[config.mk]
export PLATFORM = asap7
export DESIGN_NAME = oam_dma_flat
export DESIGN_NICKNAME = d
export VERILOG_FILES = /design/src/rtl/oam_dma_if.sv /design/src/rtl/oam_dma.sv /design/src/flat_wrapper.sv
export SDC_FILE = /design/constraint.sdc
export NUM_CORES = 1
export LEC_CHECK = 0
export ABC_AREA = 1
export BUFFER_PORTS_ARGS = -buffer_cell BUFx2_ASAP7_75t_R
export CAP_MARGIN = 20
export CORE_MARGIN = 2.5
export CORE_UTILIZATION = 40
export CORNER = BC
export DETAILED_ROUTE_END_ITERATION = 7
export GPL_TIMING_DRIVEN = 1
export PLACE_DENSITY = 0.78
export SLEW_MARGIN = 25
export SYNTH_ARGS = -nofsm -noshare
export SYNTH_HDL_FRONTEND = slang
export SYNTH_SLANG_ARGS = --single-unit
[constraint.sdc]
# times in ps, capacitances in fF
create_clock -name clk_ph1 -period 170 [get_ports clk_ph1]
set_clock_uncertainty 20 [all_clocks]
set_input_delay 17 -clock clk_ph1 [delete_from_list [all_inputs] [get_ports clk_ph1]]
set_output_delay 17 -clock clk_ph1 [all_outputs]
set_load 3 [all_outputs]
[src/rtl/oam_dma_if.sv]
// Bus bundle between the CPU snoop side, the system bus mux and the sprite-DMA engine.
// The master modport is the DMA engine; the slave modport is the CPU/bus-mux side.
interface oam_dma_if;
    logic [15:0] cpu_Addr_bus;
    logic [7:0]  cpu_Data_bus_out;
    logic        cpu_R_nW;
    logic [7:0]  Data_bus_in;
    logic        rdy;
    logic        bus_sel;
    logic [15:0] dma_Addr_bus;
    logic [7:0]  dma_Data_bus_out;
    logic        dma_R_nW;

    modport master (
        input  cpu_Addr_bus,
        input  cpu_Data_bus_out,
        input  cpu_R_nW,
        input  Data_bus_in,
        output rdy,
        output bus_sel,
        output dma_Addr_bus,
        output dma_Data_bus_out,
        output dma_R_nW
    );

    modport slave (
        output cpu_Addr_bus,
        output cpu_Data_bus_out,
        output cpu_R_nW,
        output Data_bus_in,
        input  rdy,
        input  bus_sel,
        input  dma_Addr_bus,
        input  dma_Data_bus_out,
        input  dma_R_nW
    );
endinterface

[src/rtl/oam_dma.sv]
// Sprite-DMA engine: snoops CPU writes to 0x4014, halts the CPU and copies one page to OAM.
// Define OAM_DMA_DBG_EN to add the dma_state_dbg / dma_idx_dbg observation ports.
module oam_dma (
    input  logic          clk_ph1,
    input  logic          rst,
`ifdef OAM_DMA_DBG_EN
    output logic [2:0]    dma_state_dbg,
    output logic [7:0]    dma_idx_dbg,
`endif
    oam_dma_if.master     bus
);

    localparam logic [15:0] DMA_REG_ADDR  = 16'h4014;
    localparam logic [15:0] OAM_DATA_ADDR = 16'h2004;

    typedef enum logic [2:0] {
        ST_IDLE  = 3'd0,
        ST_HALT  = 3'd1,
        ST_ALIGN = 3'd2,
        ST_READ  = 3'd3,
        ST_WRITE = 3'd4
    } state_t;

    state_t      state_q, state_d;
    logic [7:0]  page_q, page_d;
    logic [7:0]  idx_q, idx_d;
    logic [7:0]  latch_q, latch_d;
    logic        par_q, par_d;

    logic        rdy_o;
    logic        bus_sel_o;
    logic [15:0] addr_o;
    logic [7:0]  data_o;
    logic        r_nw_o;
    logic        trigger;

    // Only a CPU-driven write seen while idle starts a transfer; DMA-owned cycles never do.
    always_comb begin
        trigger = (state_q == ST_IDLE) && !bus_sel_o && !bus.cpu_R_nW &&
                  (bus.cpu_Addr_bus == DMA_REG_ADDR);
    end

    always_comb begin
        state_d = state_q;
        page_d  = page_q;
        idx_d   = idx_q;
        latch_d = latch_q;
        par_d   = ~par_q;

        case (state_q)
            ST_IDLE: begin
                if (trigger) begin
                    page_d  = bus.cpu_Data_bus_out;
                    idx_d   = 8'h00;
                    state_d = ST_HALT;
                end
            end
            ST_HALT: begin
                // CPU write cycles cannot be halted, so wait for the first read cycle.
                if (bus.cpu_R_nW) begin
                    state_d = par_q ? ST_ALIGN : ST_READ;
                end
            end
            ST_ALIGN: begin
                state_d = ST_READ;
            end
            ST_READ: begin
                latch_d = bus.Data_bus_in;
                state_d = ST_WRITE;
            end
            ST_WRITE: begin
                idx_d   = idx_q + 8'd1;
                state_d = (idx_q == 8'hff) ? ST_IDLE : ST_READ;
            end
            default: begin
                state_d = ST_IDLE;
            end
        endcase
    end

    // Outputs decode registered state only, so nothing on the CPU side reaches them combinationally.
    always_comb begin
        rdy_o     = (state_q == ST_IDLE);
        bus_sel_o = 1'b0;
        addr_o    = 16'h0000;
        data_o    = 8'h00;
        r_nw_o    = 1'b1;

        case (state_q)
            ST_READ: begin
                bus_sel_o = 1'b1;
                addr_o    = {page_q, idx_q};
            end
            ST_WRITE: begin
                bus_sel_o = 1'b1;
                addr_o    = OAM_DATA_ADDR;
                data_o    = latch_q;
                r_nw_o    = 1'b0;
            end
            default: begin
                bus_sel_o = 1'b0;
            end
        endcase
    end

    always_ff @(posedge clk_ph1) begin
        if (rst) begin
            state_q <= ST_IDLE;
            page_q  <= 8'h00;
            idx_q   <= 8'h00;
            latch_q <= 8'h00;
            par_q   <= 1'b0;
        end else begin
            state_q <= state_d;
            page_q  <= page_d;
            idx_q   <= idx_d;
            latch_q <= latch_d;
            par_q   <= par_d;
        end
    end

    assign bus.rdy              = rdy_o;
    assign bus.bus_sel          = bus_sel_o;
    assign bus.dma_Addr_bus     = addr_o;
    assign bus.dma_Data_bus_out = data_o;
    assign bus.dma_R_nW         = r_nw_o;

`ifdef OAM_DMA_DBG_EN
    assign dma_state_dbg = state_q;
    assign dma_idx_dbg   = idx_q;
`endif

endmodule

[src/flat_wrapper.sv]
// flat-port wrapper written by rule: the top's interface ports become plain ports
module oam_dma_flat 
  (clk_ph1, rst, bus_cpu_Addr_bus, bus_cpu_Data_bus_out, bus_cpu_R_nW, bus_Data_bus_in, bus_rdy, bus_bus_sel, bus_dma_Addr_bus, bus_dma_Data_bus_out, bus_dma_R_nW);
  oam_dma_if bus_i ();
  input  logic clk_ph1;
  input  logic rst;
  input wire logic [$bits(bus_i.cpu_Addr_bus)-1:0] bus_cpu_Addr_bus;
  input wire logic [$bits(bus_i.cpu_Data_bus_out)-1:0] bus_cpu_Data_bus_out;
  input wire logic [$bits(bus_i.cpu_R_nW)-1:0] bus_cpu_R_nW;
  input wire logic [$bits(bus_i.Data_bus_in)-1:0] bus_Data_bus_in;
  output wire logic [$bits(bus_i.rdy)-1:0] bus_rdy;
  output wire logic [$bits(bus_i.bus_sel)-1:0] bus_bus_sel;
  output wire logic [$bits(bus_i.dma_Addr_bus)-1:0] bus_dma_Addr_bus;
  output wire logic [$bits(bus_i.dma_Data_bus_out)-1:0] bus_dma_Data_bus_out;
  output wire logic [$bits(bus_i.dma_R_nW)-1:0] bus_dma_R_nW;
  assign bus_i.cpu_Addr_bus = bus_cpu_Addr_bus;
  assign bus_i.cpu_Data_bus_out = bus_cpu_Data_bus_out;
  assign bus_i.cpu_R_nW = bus_cpu_R_nW;
  assign bus_i.Data_bus_in = bus_Data_bus_in;
  assign bus_rdy = bus_i.rdy;
  assign bus_bus_sel = bus_i.bus_sel;
  assign bus_dma_Addr_bus = bus_i.dma_Addr_bus;
  assign bus_dma_Data_bus_out = bus_i.dma_Data_bus_out;
  assign bus_dma_R_nW = bus_i.dma_R_nW;
  oam_dma u_core (.clk_ph1(clk_ph1), .rst(rst), .bus(bus_i));
endmodule
==> flow_metrics.env <==
export IMPL_synth_warnings=1
export IMPL_r2r_start="u_core.state_q[2]"
export IMPL_dp_hpwl_um=485
export IMPL_sw_frac_of_total_pct=25.1
export IMPL_drv_slew=0
export IMPL_fin_nets=385
export IMPL_cp_slowest_cell="DFFHQNx1"
export IMPL_setup_slack_ps=-42.4
export IMPL_synth_net_count=237
export IMPL_yosys_cell_count_top_type="DFFHQNx1"
export IMPL_required_ps=133
export IMPL_cts_max_level=1
export IMPL_hold_viol_final=0
export IMPL_ys_seq_area_share_pct=33.1
export IMPL_grt_ovfl_total=0
export IMPL_leakagePower_nw=29.5
export IMPL_p_per_area_nw_per_um2=10600
export IMPL_pre_cts_slack_ps=-14.2
export IMPL_r2r_end="u_core.page_q[7]"
export IMPL_syn_area_per_cell_sq_um=0.122
export IMPL_dr_pass1_iters=3
export IMPL_syn2layout_area_growth_pct=60.5
export IMPL_cts_root_buf="BUFx2"
export IMPL_ys_types=23
export IMPL_max_vdd_ir_drop_uv=3970
export IMPL_synth_compound_area_share_pct=26.8
export IMPL_instances_no_fill=405
export IMPL_placed_cells=337
export IMPL_vias=2268
export IMPL_synth_simple_gate_area_share_pct=27.9
export IMPL_grt_pass1_vias=2261
export IMPL_r2r_cells=8
export IMPL_grt_usage_pct=5.02
export IMPL_grt_pass1_wl_um=1080
export IMPL_syn_area_sq_um=24.7
export IMPL_rsz0062_at_grt="yes"
export IMPL_io_pins=62
export IMPL_p_seq_share_pct=59.0
export IMPL_net_switching_power_w=0.000106
export IMPL_cp_end_kind="output pin"
export IMPL_critPathMaxFanout=9
export IMPL_core_area_sq_um=58.8
export IMPL_hold_path_endpoint="u_core.state_q[0]"
export IMPL_drt_iter0_drc=21
export IMPL_synth_top_area_share_pct=33.1
export IMPL_syn_inst=202
export IMPL_gp_congestion=0.512
export IMPL_cts_tree="built"
export IMPL_async_flop_share_pct=0
export IMPL_viasPerCell=5.60
export IMPL_dieArea_sq_um=165
export IMPL_r2r_setup_slack_ps=-29
export IMPL_die_y_um=12.9
export IMPL_critPathMaxStageDelay_ps=47
export IMPL_cp_cell_sequence="BUFx3 -> NOR2x1 -> AND3x1 -> BUFx2"
export IMPL_synth_xor_area_share_pct=3.25
export IMPL_crit_path_start_kind="register"
export IMPL_grt_max_degree=17
export IMPL_post_route_period_util_pct=125
export IMPL_rows=28
export IMPL_postLayoutCellArea_sq_um=39.6
export IMPL_drt_antenna_violating_nets=0
export IMPL_cts_sinks=28
export IMPL_drt_total_wl_um=682
export IMPL_failed_checks="setup timing"
export IMPL_whs_path_depth=6
export IMPL_setup_viol=52
export IMPL_period_minus_slack_ps=212
export IMPL_hold_start="bus_cpu_R_nW"
export IMPL_arrival_ps=175
export IMPL_tightestPinTransition_ps=52.3
export IMPL_start_util_pct=42.0
export IMPL_pwr_share_comb_pct=15.2
export IMPL_synth_comb_area_leader="simple AND/OR/NAND/NOR gates"
export IMPL_p_clk_share_pct=25.8
export IMPL_cts_made_buffers=3
export IMPL_synth_commonest_cells="DFFHQNx1 (28), INVx1 (25), NOR2x1 (24), AND3x1 (20), AOI21x1 (19)"
export IMPL_cts_buffer_depth=2
export IMPL_cp_startpoint="u_core.state_q[1]"
export IMPL_port_buffers=61
export IMPL_clk_pin_slew_ps=36
export IMPL_synth_fa_ha_area_share_pct=0
export IMPL_diodes=0
export IMPL_drive_gt1_share_pct=58.7
export IMPL_relSlewSlack_pct=83.7
export IMPL_synth_main_ff_cell="DFFHQNx1"
export IMPL_postPlaceCellArea_sq_um=32.8
export IMPL_maxCapViolations=0
export IMPL_p_int_w=0.000314
export IMPL_min_path_type="input pin to register"
export IMPL_wl_per_cell_um=1.68
export IMPL_outcome="finished, violations left"
export IMPL_maxClockFrequency_mhz=4710
export IMPL_worstSetupPathType="register to output pin"
export IMPL_clock_latency_ps=39
export IMPL_die_width_um=12.9
export IMPL_yosysTopAreaCell="DFFHQNx1"
export IMPL_drc=0
export IMPL_synth_area_leaders="DFFHQNx1 (33%), AOI21x1 (9.0%), NOR2x1 (8.5%)"
export IMPL_ys_ff_latch=28
export IMPL_total_power_w=0.000420
## flip-flops by register name, summed over array words and instances, names as in the netlist
name and count:
u_core.state_q 3, u_core.page_q 8, u_core.idx_q 8, u_core.par_q 1, u_core.latch_q 8
## cell usage in the layout (no fill, tap or decap)
master | netlist | final
INVx1 | 25 | 24
DFFHQNx2 | 0 | 1
BUFx12f | 0 | 2
NAND2x1 | 15 | 14
INVx2 | 4 | 2
AND3x4 | 1 | 2
BUFx2 | 2 | 105
AND2x2 | 4 | 4
XOR2x2 | 5 | 5
OA21x2 | 17 | 17
AND3x1 | 20 | 17
OAI21x1 | 18 | 18
NOR2x1 | 24 | 14
NAND3x1 | 3 | 3
BUFx6f | 3 | 15
INVx3 | 0 | 2
BUFx3 | 2 | 31
DFFHQNx1 | 28 | 27
AO22x1 | 1 | 1
OR4x1 | 1 | 1
AO21x1 | 5 | 5
NOR2x2 | 1 | 11
INVx4 | 0 | 2
AOI21x1 | 19 | 19
AND3x2 | 0 | 2
NOR3x1 | 1 | 1
NAND2x2 | 2 | 4
## final cells by class
type / count / area [sq um]
Fill cell: 286 / 19.2
Multi-Input combinational cell: 138 / 15.3
Timing Repair Buffer: 150 / 12.9
Sequential cell: 28 / 8.18
Tap cell: 56 / 1.63
Inverter: 29 / 1.41
Clock buffer: 3 / 0.219
Clock inverter: 1 / 0.0729
## power by group through the flow
stage	registers [W]	clock network (W)	logic, W
floorplan	0.000257	0	0.0000165
global placement	0.000257	0	0.0000375
detailed placement	0.000257	0	0.0000377
CTS	0.000248	0.000109	0.0000628
global route	0.000248	0.000115	0.0000666
finish	0.000248	0.000108	0.0000640
## cells by family (layout without fill, tap and decap cells)
family / count (synthesis) / after routing
compound gates: 60 / 60
xor+xnor: 5 / 5
buf+inv: 37 / 183
flops: 28 / 28
simple gates: 72 / 73
## worst max-delay path: cells and delay by family, from the launching register on
family,cells,cell delay (ps)
buffers and inverters,2,36
and+or+nand+nor,2,51
DFF,1,47
## worst max-delay path by stage
stage | end | slack [ps] | cells after the start
2_1_floorplan | u_core.page_q[5] | -19 | 7
4_1_cts | bus_dma_Addr_bus[12] | -40 | 6
5_1_grt | bus_dma_Addr_bus[9] | -48 | 6
3_3_place_gp | u_core.page_q[2] | -11 | 6
3_5_place_dp | u_core.page_q[4] | -14 | 6
6_report | bus_dma_Addr_bus[0] | -42 | 4
## what timing repair did
action | in CTS | in global routing
setup buffers | 11 | 2
gates resized for setup | 33 | 8
endpoints found under the hold margin | 26 | 0
pin swaps | 25 | 6
hold buffers | 51 | 0
setup endpoints to repair | 53 | 53
gates cloned | 2 | 0
## layer usage
layer / vias to the layer above / GRT usage, % / routed length [um]
M1: 951 / - / -
M2: 1176 / 9.20 / 235
M5: 0 / 2.04 / 40
M3: 112 / 9.97 / 318
M6: 0 / 0 / 0
M7: - / 0 / 0
M4: 29 / 3.32 / 87
## per-stage QoR
| stage | utilization (%) | setup TNS (ps) | hold slack [ps] |
|---|---|---|---|
| after floorplan | - | -223 | -0.579 |
| after global placement | 55.8 | -238 | 12.9 |
| after detailed placement | 55.8 | -287 | 13.1 |
| after CTS | 66.7 | -1423 | 1.76 |
| after global routing | 67.4 | -1778 | 2.10 |
| final | 67.4 | -1497 | 1.59 |
Note: power is estimated with default switching activity, not from simulation.
